==> src/rtl/decode_stage.sv <==
// RV32I decode stage: field extraction, immediate generation, legality
// check and hazard flags, behind a valid/ready buffer with optional skid.
module decode_stage #(
  parameter int XLEN    = 32,
  parameter bit SKID_EN = 1'b1
) (
  input  logic            clk_i,
  input  logic            rst_i,
  input  logic            flush_i,
  input  logic            in_valid_i,
  output logic            in_ready_o,
  input  logic [31:0]     instr_i,
  input  logic [XLEN-1:0] pc_i,
  output logic            out_valid_o,
  input  logic            out_ready_i,
  output logic [XLEN-1:0] pc_o,
  output logic [6:0]      opcode_o,
  output logic [2:0]      funct3_o,
  output logic [6:0]      funct7_o,
  output logic [4:0]      rd_addr_o,
  output logic [4:0]      rs1_addr_o,
  output logic [4:0]      rs2_addr_o,
  output logic [XLEN-1:0] imm_o,
  output logic [2:0]      fmt_o,
  output logic            illegal_o,
  output logic            rs1_used_o,
  output logic            rs2_used_o,
  output logic            rd_we_o
);

  typedef struct packed {
    logic [XLEN-1:0] pc;
    logic [31:0]     ins;
    logic [XLEN-1:0] imm;
    logic [2:0]      fmt;
    logic            ill;
    logic            rs1u;
    logic            rs2u;
    logic            rdwe;
  } ent_t;

  typedef enum logic [1:0] {
    S_EMPTY,
    S_ONE,
    S_FULL
  } state_t;

  state_t      r_state;
  ent_t        r_main;
  ent_t        r_skid;
  ent_t        w_ent;
  logic [31:0] w_imm;
  logic [2:0]  w_fmt;
  logic        w_ill;
  logic        w_rs1u;
  logic        w_rs2u;
  logic        w_rdwe;
  logic        w_push;
  logic        w_pop;

  wire [6:0] w_opc = instr_i[6:0];
  wire [2:0] w_f3  = instr_i[14:12];
  wire [6:0] w_f7  = instr_i[31:25];

  wire [31:0] w_imm_i = {{20{instr_i[31]}}, instr_i[31:20]};
  wire [31:0] w_imm_s = {{20{instr_i[31]}}, instr_i[31:25],
                         instr_i[11:7]};
  wire [31:0] w_imm_b = {{20{instr_i[31]}}, instr_i[7],
                         instr_i[30:25], instr_i[11:8], 1'b0};
  wire [31:0] w_imm_j = {{12{instr_i[31]}}, instr_i[19:12],
                         instr_i[20], instr_i[30:21], 1'b0};
  wire [31:0] w_imm_u = {instr_i[31:12], 12'b0};

  always_comb begin
    w_imm  = '0;
    w_fmt  = 3'd7;
    w_ill  = 1'b0;
    w_rs1u = 1'b0;
    w_rs2u = 1'b0;
    w_rdwe = 1'b0;
    unique case (w_opc)
      7'b0110011: begin
        w_fmt  = 3'd0;
        w_rs1u = 1'b1;
        w_rs2u = 1'b1;
        w_rdwe = 1'b1;
        w_ill  = !(w_f7 == 7'b0000000 ||
                  (w_f7 == 7'b0100000 &&
                   (w_f3 == 3'b000 || w_f3 == 3'b101)));
      end
      7'b0010011: begin
        w_fmt  = 3'd1;
        w_imm  = w_imm_i;
        w_rs1u = 1'b1;
        w_rdwe = 1'b1;
        w_ill  = (w_f3 == 3'b001 && w_f7 != 7'b0000000) ||
                 (w_f3 == 3'b101 && w_f7 != 7'b0000000 &&
                  w_f7 != 7'b0100000);
      end
      7'b0000011: begin
        w_fmt  = 3'd1;
        w_imm  = w_imm_i;
        w_rs1u = 1'b1;
        w_rdwe = 1'b1;
        w_ill  = (w_f3 == 3'b011) || (w_f3 == 3'b110) ||
                 (w_f3 == 3'b111);
      end
      7'b0100011: begin
        w_fmt  = 3'd2;
        w_imm  = w_imm_s;
        w_rs1u = 1'b1;
        w_rs2u = 1'b1;
        w_ill  = (w_f3 >= 3'b011);
      end
      7'b1100011: begin
        w_fmt  = 3'd3;
        w_imm  = w_imm_b;
        w_rs1u = 1'b1;
        w_rs2u = 1'b1;
        w_ill  = (w_f3 == 3'b010) || (w_f3 == 3'b011);
      end
      7'b1100111: begin
        w_fmt  = 3'd1;
        w_imm  = w_imm_i;
        w_rs1u = 1'b1;
        w_rdwe = 1'b1;
        w_ill  = (w_f3 != 3'b000);
      end
      7'b1101111: begin
        w_fmt  = 3'd5;
        w_imm  = w_imm_j;
        w_rdwe = 1'b1;
      end
      7'b0110111, 7'b0010111: begin
        w_fmt  = 3'd4;
        w_imm  = w_imm_u;
        w_rdwe = 1'b1;
      end
      7'b0001111: begin
        w_fmt  = 3'd1;
        w_imm  = w_imm_i;
      end
      7'b1110011: begin
        w_fmt  = 3'd1;
        w_imm  = w_imm_i;
        w_rs1u = 1'b1;
      end
      default: w_ill = 1'b1;
    endcase
    // Illegal encodings carry no immediate and raise no hazards.
    if (w_ill) begin
      w_imm  = '0;
      w_fmt  = 3'd7;
      w_rs1u = 1'b0;
      w_rs2u = 1'b0;
      w_rdwe = 1'b0;
    end
    if (instr_i[11:7] == 5'd0) w_rdwe = 1'b0;
  end

  always_comb begin
    w_ent      = '0;
    w_ent.pc   = pc_i;
    w_ent.ins  = instr_i;
    w_ent.imm  = XLEN'($signed(w_imm));
    w_ent.fmt  = w_fmt;
    w_ent.ill  = w_ill;
    w_ent.rs1u = w_rs1u;
    w_ent.rs2u = w_rs2u;
    w_ent.rdwe = w_rdwe;
  end

  assign out_valid_o = (r_state != S_EMPTY);
  assign in_ready_o  = SKID_EN ? (r_state != S_FULL)
                               : (!out_valid_o || out_ready_i);
  assign w_push = in_valid_i & in_ready_o;
  assign w_pop  = out_valid_o & out_ready_i;

  always_ff @(posedge clk_i) begin
    if (rst_i) begin
      r_state <= S_EMPTY;
      r_main  <= '0;
      r_skid  <= '0;
    end else if (flush_i) begin
      r_state <= S_EMPTY;
    end else begin
      unique case (r_state)
        S_EMPTY: begin
          if (w_push) begin
            r_main  <= w_ent;
            r_state <= S_ONE;
          end
        end
        S_ONE: begin
          if (w_push && w_pop) begin
            r_main <= w_ent;
          end else if (w_push) begin
            r_skid  <= w_ent;
            r_state <= S_FULL;
          end else if (w_pop) begin
            r_state <= S_EMPTY;
          end
        end
        S_FULL: begin
          if (w_pop) begin
            r_main  <= r_skid;
            r_state <= S_ONE;
          end
        end
        default: r_state <= S_EMPTY;
      endcase
    end
  end

  assign pc_o       = r_main.pc;
  assign opcode_o   = r_main.ins[6:0];
  assign funct3_o   = r_main.ins[14:12];
  assign funct7_o   = r_main.ins[31:25];
  assign rd_addr_o  = r_main.ins[11:7];
  assign rs1_addr_o = r_main.ins[19:15];
  assign rs2_addr_o = r_main.ins[24:20];
  assign imm_o      = r_main.imm;
  assign fmt_o      = r_main.fmt;
  assign illegal_o  = r_main.ill;
  assign rs1_used_o = r_main.rs1u;
  assign rs2_used_o = r_main.rs2u;
  assign rd_we_o    = r_main.rdwe;

endmodule

==> config.mk <==
export PLATFORM = ihp-sg13g2
export DESIGN_NAME = decode_stage
export DESIGN_NICKNAME = d
export VERILOG_FILES = /design/src/rtl/decode_stage.sv
export SDC_FILE = /design/constraint.sdc
export NUM_CORES = 1
export LEC_CHECK = 0
export BUFFER_PORTS_ARGS = -buffer_cell sg13g2_buf_2
export CAP_MARGIN = 30
export CORE_MARGIN = 25
export CORE_UTILIZATION = 47
export DETAILED_ROUTE_END_ITERATION = 12
export PLACE_DENSITY = 0.75
export SYNTH_ARGS = -nofsm -noshare
export SYNTH_HDL_FRONTEND = slang
export SYNTH_SLANG_ARGS = --single-unit
==> constraint.sdc <==
create_clock -name clk_i -period 1.7 [get_ports clk_i]
set_input_delay 0.34 -clock clk_i [delete_from_list [all_inputs] [get_ports clk_i]]
set_output_delay 0.34 -clock clk_i [all_outputs]
set_load 0.01 [all_outputs]
# Word level (Yosys, flattened, before mapping)
# Cells that the tools add are included.
# W data, S select, Z words.
# classes
n_mux	22
n_eq_ne	27
n_lt_le_gt_ge	1
reduce_logical	30
bitwise_logic	4
# ops
op	n
$mux W103	3
$pmux W103 S3	1
$pmux W32 S5	1
$mux W32	1
$eq A7 B6 Y1 const B	4
$eq A7 B7 Y1 const B	4
$pmux W3 S6	1
$eq A7 B5 Y1 const B	2
$reduce_or A7 Y1	2
$mux W2	5
$ne A2 B2 Y1 const B	5
$reduce_or A5 Y1	2
$eq A3 B3 Y1 const B	3
$reduce_and A4 Y1	2
$eq A7 B2 Y1 const B	1
$eq A7 B4 Y1 const B	1
$logic_not A7 Y1	1
$mux W1	7
$ne A7 B6 Y1 const B	1
$pmux W1 S7	1
$reduce_bool A7 Y1	1
$eq A3 B2 Y1 const B	2
$logic_or A1 B1 Y1	6
$pmux W2 S3	1
other kinds (18)	26
# totals
input_bits	69
word_cells	101
output_inout_bits	105
regBits	208

# Logic depth before layout (Yosys ltp)
# Gate-level depths: netlist of the first run.
# depth
word_depth	10
mapped_depth	10
mapped_depth_nobuf	6

# Worst setup path after synthesis of the first run
# No wires, ideal clock.
# synth_path
kind	input -> register
startpoint	input instr_i[5]
endpoint	register r_main, in the netlist imm_o[30]
required_ns	1.562
stages	10
slack_ns	0.247
setup_time_ns	0.138
arrival_time_ns	1.315
path_buffers	5
path_cell_list	buf_4 buf_4 and3_1 a221oi_1 buf_4 nor2_2 buf_4 buf_4 nand3_1 a221oi_1
# synth_between
elab_chain_cells	6
word_cells_on_any_way	20
cone_classes	eq/ne: 11; mux: 6; reduce/logical: 3
# synth_rtl
item	line_no	rtl
from (decl)	12	input logic [31:0] instr_i,
$eq A7 B6 Y1 (tied with other cells)	81	unique case (w_opc)
$reduce_or A5 Y1 (no source line) / $reduce_or A2 Y1 (equally long branches)	-	
$pmux W1 S7 / $pmux W32 S5 (equally long branches)	81	
$mux W32 *	151	if (w_ill) begin
$mux W103 (on tied branches)	195, 189	
$pmux W103 S3 *	187	unique case (r_state)
to (signal assigned)	190	r_main <= w_ent;
to (signal assigned)	196	r_main <= w_ent;
to (signal assigned)	206	r_main <= r_skid;
to (decl)	49	ent_t r_main;
# Mark *: on every way between the ends. The rest lies on a longest branch, timed or not. The select of a mux whose other input is x is not followed.
# A chain may end at the register's enable or synchronous reset.

# Final worst setup path of the first run
# layout_path
startpoint	input instr_i[31]
endpoint	register r_main, in the netlist imm_o[19]
# layout_between
elab_chain_cells	8
word_cells_on_any_way	17
cone_classes	eq/ne: 2; mux: 6; reduce/logical: 9
# layout_rtl
item	line_no
$eq A7 B6 Y1 / $reduce_bool A7 Y1 (equally long branches)	88, 96, 97
$logic_and A1 B1 Y1 (on tied branches)	88, 97
$logic_or A1 B1 Y1 / $logic_and A1 B1 Y1 (equally long branches)	87, 97
$logic_not A1 Y1 / $logic_or A1 B1 Y1 (equally long branches)	87, 96
$pmux W1 S7	81
$mux W32 *	151
$mux W103 (on tied branches)	195, 189
$pmux W103 S3 *	187
# Marked as above.

==> flow_summary.toml, run 1 <==
[clocking]
clk_pin_slew_ns = 0.03
post-cts-setup-buffers = 0
cts.htree.levels = 2
clock_latency_ns = 0.31
cts-buffers-inserted = 31
cts_buffer_depth = 3
cts_resized = 1
clock-sinks = 208
cts.hold.buffers_added = 0
cts_tree = "built"
clockRootBuffer = "buf_8"

[worst_setup_path]
r2r_setup_slack_ns = 0.17
worstReg2RegStart = "r_state[1]"
critPathMaxStageDelay_ns = 0.25
crit_fanout = 7
crit_top_cell = "buf_2"
required_ns = 1.85
cp_slowest_cell = "nor4_2"
crit_chain = "buf_2 -> nor4_2 -> nand3_1 -> a221oi_1 -> buf_2 -> buf_2 -> nand3_1 -> a221oi_1"
worstReg2RegEnd = "r_skid[97]"
worst_setup_path_start_kind = "input pin"
reg2reg_depth = 7
worstPathArrival_ns = 1.70
path_class = "input pin to register"
cp-end-kind = "register"

[pwr]
p_comb_share_pct = 7.5
clkPwrFrac_pct = 34.0
p_leak_nw = 1130
p_int_mw = 9.80
ir_drop_v = 0.0167
switching_power_mw = 2.04
switching_share_pct = 17.2
power_mw = 11.8
power.density_nw_per_um2 = 483
seq_power_share_pct = 58.5

[drt]
wl_per_cell_microns = 26.2
drt_iter0_drc = 552
antenna_left = 0
wirelength_microns = 44600
vias = 9704
avgViaCountPerCell = 5.69
first_pass_iters = 5
drc = 0

[timing]
max_freq_ghz = 0.645
drv_fanout = 0
maxSlewViolCount = 0
finalSetupViolations = 0
min_period_over_period_pct = 91.1
rsz0062_at_grt = "false"
clock_skew_ns = 0.0118
hold_viol = 0
fin_hold_ws_ns = 0.204
relSlewSlack_pct = 70.0
tightestPinTransition_ns = 0.752
finalCriticalPeriod_ns = 1.55

[logic_synthesis]
yosysTopAreaCellShare_pct = 52.2
synth.cell_area_sq_um = 19500
synth_common_cells = "208 x dfrbpq_1, 201 x nand2_1, 135 x nor2_1"
ys_types = 34
ys_warn_count = 1
yosysMostFrequentCell = "dfrbpq_1"
ys.flop_type = "dfrbpq_1"
synth_compound_area_share_pct = 14.1
syn_area_per_cell_sq_um = 16.0
yosys.area_share.simple_pct = 22.3
synth_mux_area_share_pct = 4.18
synth_top_area_cell = "dfrbpq_1"
synthTopCellsByArea = "dfrbpq_1 52%, nand2_1 7.5%, a21oi_1 6.1%, nor2_1 5.0%, mux2_1 4.2%"
synth_comb_area_leader = "simple AND/OR/NAND/NOR gates"
netlist_instances = 1218
ys_seq_area_share_pct = 52.2
ys_seq_elements = 208
synthXorXnorAreaFrac_pct = 0.149

[worst_hold_path]
worstHoldPathType = "input pin to register"
worstHoldStart = "out_ready_i"
worstHoldPathCells = 2
min_to = "r_state[1]"

[die]
io_pins = 174
die_x_microns = 254
taps = 0
die_y_microns = 254
die-area_sq_um = 64400
num_rows = 53
start_util_pct = 48.0
core_sq_um = 40700

[layout]
area_growth_pct = 25.4
fin_nets = 1774
multi_input_area_sq_um = 7970
drive_gt1_share_pct = 14.9
diodes = 0
fill_cells = 2214
fin_area_sq_um = 24500
seq_area_sq_um = 10200

[global_routing]
antenna_found_initial = 0
grt_most_used_layer = "Metal2"
grt_usage_pct = 8.90
grt_max_degree = 9
grt_overflow = 0
grt_pass1_wl_microns = 68000
use_metal2_pct = 21.2
grt_use_metal4_pct = 0.0669
grt_pass1_vias = 9954
grtUsagemetal3_pct = 15.0

[run]
maxCapViolations = 0

[placement]
gp_congestion = 0.554
hpwl_microns = 36100
portBuffers = 173
placed_cell_area_sq_um = 23100

[outcome]
status = "finished clean"
[worst max-delay path: cells and delay by family]
family          cells  cell delay, ns
compound gates      2            0.41
simple gates        3            0.52
buf+inv             3            0.43
[worst max-delay path by stage]
stage / startpoint / end / slack (ns) / cells past startpoint
2_1_floorplan: instr_i[5] / imm_o[30] / 0.25 / 10
3_3_place_gp: instr_i[31] / imm_o[11] / -0.32 / 8
3_5_place_dp: instr_i[31] / imm_o[19] / -0.34 / 8
4_1_cts: r_state[1] / in_ready_o / 0.05 / 4
5_1_grt: instr_i[6] / imm_o[19] / 0.02 / 8
6_report: instr_i[31] / imm_o[19] / 0.15 / 8
[per-stage QoR]
stage	setup slack (ns)	utilization, %	TNS (ns)	cells
after floorplan	0.247	-	0	1425
after global placement	-0.316	56.8	-17.90	1672
after detailed placement	-0.344	56.8	-18.01	1672
after CTS	0.0525	60.2	0	1705
after global routing	0.0242	60.2	0	1705
final	0.151	60.2	0	1705
[power by group through the flow]
stage / logic (mW) / clock network [mW] / registers (mW)
final: 0.890 / 4.02 / 6.92
after global routing: 0.993 / 4.24 / 6.94
after CTS: 0.890 / 4.07 / 6.92
after detailed placement: 0.886 / 0 / 6.98
after global placement: 0.876 / 0 / 6.97
after floorplan: 0.459 / 0 / 7.00
[logic make-up after synthesis]
group / after synthesis
multiplexers: 45
AND/OR/NAND/NOR: 529
AO/OA/AOI/OAI: 263
flip-flops: 208
XOR/XNOR: 2
other: 1
buffers and inverters: 170
[layout make-up]
type                       count  share of cell area, %
clock buffer                  33                   5.67
inverter                      54                   1.21
multi-input combinational    839                   32.6
sequential                   208                   41.6
tie                          208                   6.16
timing repair buffer         363                   12.8
[per-layer routing]
layer	routed length, microns	part of all wire, %
Metal2	22200	50
Metal3	21000	47
Metal4	1380	3.1
Metal5	3	0.0067
[registers in the layout, indices dropped and copies added, names as in the netlist]
| name | count |
|---|---|
| rs1_addr_o | 5 |
| rs2_used_o | 1 |
| rd_addr_o | 5 |
| rs2_addr_o | 5 |
| rd_we_o | 1 |
| fmt_o | 3 |
| funct7_o | 7 |
| r_state | 2 |
| pc_o | 32 |
| opcode_o | 7 |
| r_skid | 103 |
| funct3_o | 3 |
| imm_o | 32 |
| rs1_used_o | 1 |
| illegal_o | 1 |
[cell usage in the layout (no fill, tap or decap)]
master,instances
nor2_2,3
nor3_1,69
buf_2,195
xnor2_1,2
nor4_1,9
o21ai_1,52
nand2_2,2
mux2_1,45
nand2_1,201
nand3b_1,12
nor2b_1,3
nor2_1,135
buf_1,158
nand3_1,27
buf_4,2
nor3_2,3
nor4_2,3
nand2b_1,7
inv_2,1
a221oi_1,49
nor2b_2,3
and2_1,32
a21oi_2,1
buf_16,28
or2_1,4
a22oi_1,3
dfrbpq_1,208
buf_8,13
inv_1,53
a21o_1,26
or3_1,2
a21oi_1,132
tiehi,208
and3_1,5
nand4_1,9
Note: power is estimated with default switching activity, not from simulation.
==> run 2: changes to the inputs <==
--- a/config.mk
+++ b/config.mk
@@ -11,6 +11,7 @@
 export CORE_UTILIZATION = 47
 export DETAILED_ROUTE_END_ITERATION = 12
 export PLACE_DENSITY = 0.75
+export RECOVER_POWER = 100
 export SYNTH_ARGS = -nofsm -noshare
 export SYNTH_HDL_FRONTEND = slang
 export SYNTH_SLANG_ARGS = --single-unit
==> run 2 against run 1 <==
Clock power about the same. Global-route usage unchanged. Combinational power down 4.5%. Die area unchanged. Clock skew up 0.0032 ns. Critical path depth unchanged. Sequential share of layout area up 0.45 points. Sequential power about the same. Maximum frequency down 3.0%. Cell count unchanged. Flip-flop and latch count unchanged.
==> flow_summary.toml, run 2 (synthesized netlist as in run 1, its figures left out) <==
[outcome]
status = "finished clean"

[die]
core_sq_um = 40700
taps = 0
die_x_microns = 254
num_rows = 53
die-area_sq_um = 64400
start_util_pct = 48.0
die_y_microns = 254
io_pins = 174

[pwr]
power.density_nw_per_um2 = 487
ir_drop_v = 0.0150
power_mw = 11.8
p_leak_nw = 1130

[global_routing]
antenna_found_initial = 0
grt_pass1_vias = 9954
grt_max_degree = 9
grt_usage_pct = 8.90
grt_overflow = 0
grt_pass1_wl_microns = 68000

[timing]
drv_fanout = 0
fin_tns_setup_ns = 0
rsz0062_at_grt = "false"
hold_viol = 0
finalSetupViolations = 0
clock_skew_ns = 0.0150
relSlewSlack_pct = 70.8
finalCriticalPeriod_ns = 1.60
tightestPinTransition_ns = 0.732
max_freq_ghz = 0.626
maxSlewViolCount = 0
min_period_over_period_pct = 93.9

[worst_setup_path]
critPathLaunch = "instr_i[31]"
worst_setup_path_start_kind = "input pin"
endpoint = "imm_o[30]"
path_delay_family = "simple AND/OR/NAND/NOR gates"
crit_fanout = 7
path_buf_inv = 3
crit_chain = "buf_2 -> nor4_2 -> nand3_1 -> a221oi_1 -> buf_2 -> buf_1 -> nand3_1 -> a221oi_1"
worstReg2RegEnd = "funct3_o[2]"
path_class = "input pin to register"
required_ns = 1.85
worstReg2RegStart = "r_state[1]"
reg2reg_depth = 9
cp_slowest_cell = "nor4_2"
worstPathArrival_ns = 1.75
r2r_setup_slack_ns = 0.15
crit_cells = 8
critPathMaxStageDelay_ns = 0.27
cp-end-kind = "register"

[drt]
wirelength_microns = 44500
avgViaCountPerCell = 5.68
antenna_left = 0
drc = 0
wl_per_cell_microns = 26.1
metal3WireLength_microns = 21100
wl_metal2_microns = 22400
dr_wl_metal4_microns = 1030
maxUsedRoutingLayer = "Metal4"
vias = 9676
drt_iter0_drc = 614
first_pass_iters = 4

[layout]
multi_input_area_sq_um = 7960
final_common_cell = "buf_1"
diodes = 0
regMostFlops = "r_skid"
drive_gt1_share_pct = 7.92
post-route-util_pct = 59.6
fill_cells = 2259
layout_common_cells = "274 x buf_1, 208 x dfrbpq_1, 208 x tiehi"
final_cells = 1705
fin_nets = 1774
seq_area_sq_um = 10200
area_growth_pct = 24.0
fin_area_sq_um = 24200
largest_reg_flops = 103

[clocking]
clockRootBuffer = "buf_8"
cts-buffers-inserted = 31
cts_buffer_depth = 3
cts.hold.buffers_added = 0
clock_latency_ns = 0.31
cts.htree.levels = 2
cts_tree = "built"
clock-sinks = 208
clk_pin_slew_ns = 0.03

[worst_hold_path]
worstHoldPathType = "input pin to register"

[placement]
placed_cells = 1672
placed_cell_area_sq_um = 23100
gp_congestion = 0.554
portBuffers = 173
hpwl_microns = 36100

[run]
maxCapViolations = 0
## run 2: changes by cell type in the layout (fill, tap and decap cells not counted)
cell     before  now
buf_1       158  274
buf_2       195   82
buf_8        13   10
nand2_1     201  202
nand2_2       2    1
nor2_1      135  136
nor2_2        3    2
nor2b_1       3    4
nor2b_2       3    2
## run 2: power by group
part | switching, mW | internal, mW | total (mW)
Combinational | 0.544 | 0.307 | 0.850
Clock | 1.43 | 2.59 | 4.03
Sequential | 0.0615 | 6.86 | 6.92
## run 2: timing repair
action	4_1_cts	5_1_grt
setup buffers	0	0
pin swaps	0	0
endpoints found under the hold margin	0	0
setup endpoints to repair	2	1
resized for setup	1	1
## run 2: worst min path at each step
stage / start / endpoint / slack (ns) / depth (start not counted)
5_1_grt: out_ready_i / r_state[1] / 0.19 / 2
3_3_place_gp: r_skid[9] / r_skid[9] / 0.27 / 2
6_report: out_ready_i / r_state[1] / 0.20 / 2
3_5_place_dp: r_skid[11] / r_skid[11] / 0.28 / 2
4_1_cts: out_ready_i / r_state[1] / 0.18 / 2
2_1_floorplan: r_skid[2] / r_skid[2] / 0.26 / 2
## run 2: per-layer routing
layer	vias to the layer above	global-route usage, %
Metal5	-	0
Metal4	0	0.0669
Metal3	207	15.0
Metal2	4389	21.2
Metal1	5080	-
## run 2: final cells by class
type / count / area share [%]
Clock buffer: 33 / 5.73
Multi-Input combinational cell: 839 / 32.9
Sequential cell: 208 / 42.1
Timing Repair Buffer: 363 / 11.9
Inverter: 54 / 1.22
Tie cell: 208 / 6.23
## run 2: worst reg2reg max path, delay by kind of cell, from the launching register on
kind / cells / stage delay (ns)
compound gates: 4 / 0.43
flops: 1 / 0.22
simple gates: 2 / 0.16
buf+inv: 3 / 0.61
## run 2: per-stage QoR
stage	hold slack, ns	setup WS (ns)
after floorplan	0.263	0.247
after global placement	0.275	-0.316
after detailed placement	0.276	-0.344
after CTS	0.183	0.0525
after global routing	0.191	0.0207
final	0.201	0.103
==> run 3: changes to the inputs <==
--- a/config.mk
+++ b/config.mk
@@ -7,11 +7,12 @@
 export LEC_CHECK = 0
 export BUFFER_PORTS_ARGS = -buffer_cell sg13g2_buf_2
 export CAP_MARGIN = 30
-export CORE_MARGIN = 25
 export CORE_UTILIZATION = 47
 export DETAILED_ROUTE_END_ITERATION = 12
+export MAX_ROUTING_LAYER = Metal4
 export PLACE_DENSITY = 0.75
 export RECOVER_POWER = 100
+export SLEW_MARGIN = 20
 export SYNTH_ARGS = -nofsm -noshare
 export SYNTH_HDL_FRONTEND = slang
 export SYNTH_SLANG_ARGS = --single-unit
==> run 3 against run 2 <==
Clock skew decreased by 0.0073 ns. Cell area is 0.62% higher. Global-route usage up 5.0 points. Wire length decreased by 0.63%. Critical path type unchanged. Critical endpoint is now r_skid[38].
==> flow_summary.toml, run 3 (synthesized netlist as in run 1, its figures left out) <==
[layout]
layout_common_cells = "288 x buf_1, 208 x dfrbpq_1, 208 x tiehi"
seq_area_sq_um = 10200
fin_nets = 1789
diodes = 0
fin_area_sq_um = 24400
fill_cells = 2236
regMostFlops = "r_skid"
multi_input_area_sq_um = 7960
largest_reg_flops = 103
final_cells = 1720
area_growth_pct = 24.8
drive_gt1_share_pct = 7.91
final_common_cell = "buf_1"
post-route-util_pct = 59.8

[drt]
first_pass_iters = 4
vias = 9655
drt_iter0_drc = 510
wirelength_microns = 44200
avgViaCountPerCell = 5.61
drc = 0
antenna_left = 0
wl_per_cell_microns = 25.7

[timing]
drv_fanout = 0
fin_tns_setup_ns = 0
hold_viol = 0
maxSlewViolCount = 0
rsz0062_at_grt = "false"
tightestPinTransition_ns = 0.389
clock_skew_ns = 0.00775
relSlewSlack_pct = 84.5
finalSetupViolations = 0
max_freq_ghz = 0.629
min_period_over_period_pct = 93.5
finalCriticalPeriod_ns = 1.59

[clocking]
cts.htree.levels = 2
clock-sinks = 208
cts_buffer_depth = 3
cts_tree = "built"
cts-buffers-inserted = 31
cts.hold.buffers_added = 0
clk_pin_slew_ns = 0.03
clockRootBuffer = "buf_8"
clock_latency_ns = 0.31

[global_routing]
grt_usage_pct = 13.9
grt_overflow = 0
antenna_found_initial = 0
grt_pass1_wl_microns = 68400
grt_max_degree = 9
grt_pass1_vias = 10100

[pwr]
switching_share_pct = 17.3
ir_drop_v = 0.0104
power.density_nw_per_um2 = 484
p_int_mw = 9.77
seq_power_share_pct = 58.6
p_leak_nw = 1140
p_comb_share_pct = 7.3
switching_power_mw = 2.04
clkPwrFrac_pct = 34.1

[die]
num_rows = 53
die_x_microns = 239
die_y_microns = 239
io_pins = 174
taps = 0
core_sq_um = 40800
die-area_sq_um = 57000
start_util_pct = 47.9

[outcome]
status = "finished clean"

[worst_setup_path]
required_ns = 1.89
path_class = "input pin to register"
cp-end-kind = "register"
worstPathArrival_ns = 1.78
worst_setup_path_start_kind = "input pin"
r2r_setup_slack_ns = 0.22
crit_fanout = 7

[placement]
placed_cell_area_sq_um = 23300
hpwl_microns = 35900
gp_congestion = 0.672
portBuffers = 173
placed_cells = 1687

[run]
maxCapViolations = 0

[worst_hold_path]
worstHoldPathType = "input pin to register"
==> run 3: worst paths after layout <==
kind                             startpoint          to  cells past startpoint
worst min-delay path            out_ready_i  r_state[1]                      2
worst min register to register    r_skid[9]   r_skid[9]                      2
worst max-delay path             instr_i[5]  r_skid[38]                     10
worst max register to register   r_state[1]   imm_o[20]                      7
==> run 3: layout make-up <==
class                      instances  share of cell area, %
inverter                          54                   1.21
clock buffer                      33                   5.69
multi-input combinational        839                   32.7
sequential                       208                   41.8
tie                              208                   6.19
timing repair buffer             378                   12.4
==> run 3: what timing repair did <==
item / in CTS / in global routing
setup buffers: 0 / 0
setup endpoints to repair: 0 / 14
endpoints found under the hold margin: 0 / 0
resized for setup: 0 / 1
==> run 3: power by group through the flow <==
stage | Sequential [mW] | Clock [mW] | Combinational (mW)
after floorplan | 7.00 | 0 | 0.459
after global placement | 6.97 | 0 | 0.875
after detailed placement | 6.98 | 0 | 0.894
after CTS | 6.92 | 4.05 | 0.900
after global routing | 6.93 | 4.22 | 0.958
final | 6.92 | 4.03 | 0.860
==> run 3: through the flow <==
step | worst slack (ns) | power, mW | hold slack, ns
final | 0.111 | 11.8 | 0.195
after global routing | 0.0548 | 12.1 | 0.168
after CTS | 0.0519 | 11.9 | 0.180
after detailed placement | -0.264 | 7.87 | 0.278
after global placement | -0.277 | 7.85 | 0.275
after floorplan | 0.247 | 7.46 | 0.263
==> run 3: metal layers <==
layer | vias up | track usage (%) | routed length (microns)
Metal1 | 5095 | - | -
Metal2 | 4358 | 24.8 | 22900
Metal3 | 202 | 16.2 | 20100
Metal4 | 0 | 0.191 | 1330
Metal5 | - | - | 0
==> run 3: critical path, stage by stage <==
cell,delay [ns]
buf_1,0.13
buf_1,0.16
nor2_1,0.06
nand4_1,0.06
nand3_1,0.13
a221oi_1,0.17
buf_1,0.18
buf_1,0.13
nor2b_1,0.24
a21o_1,0.17
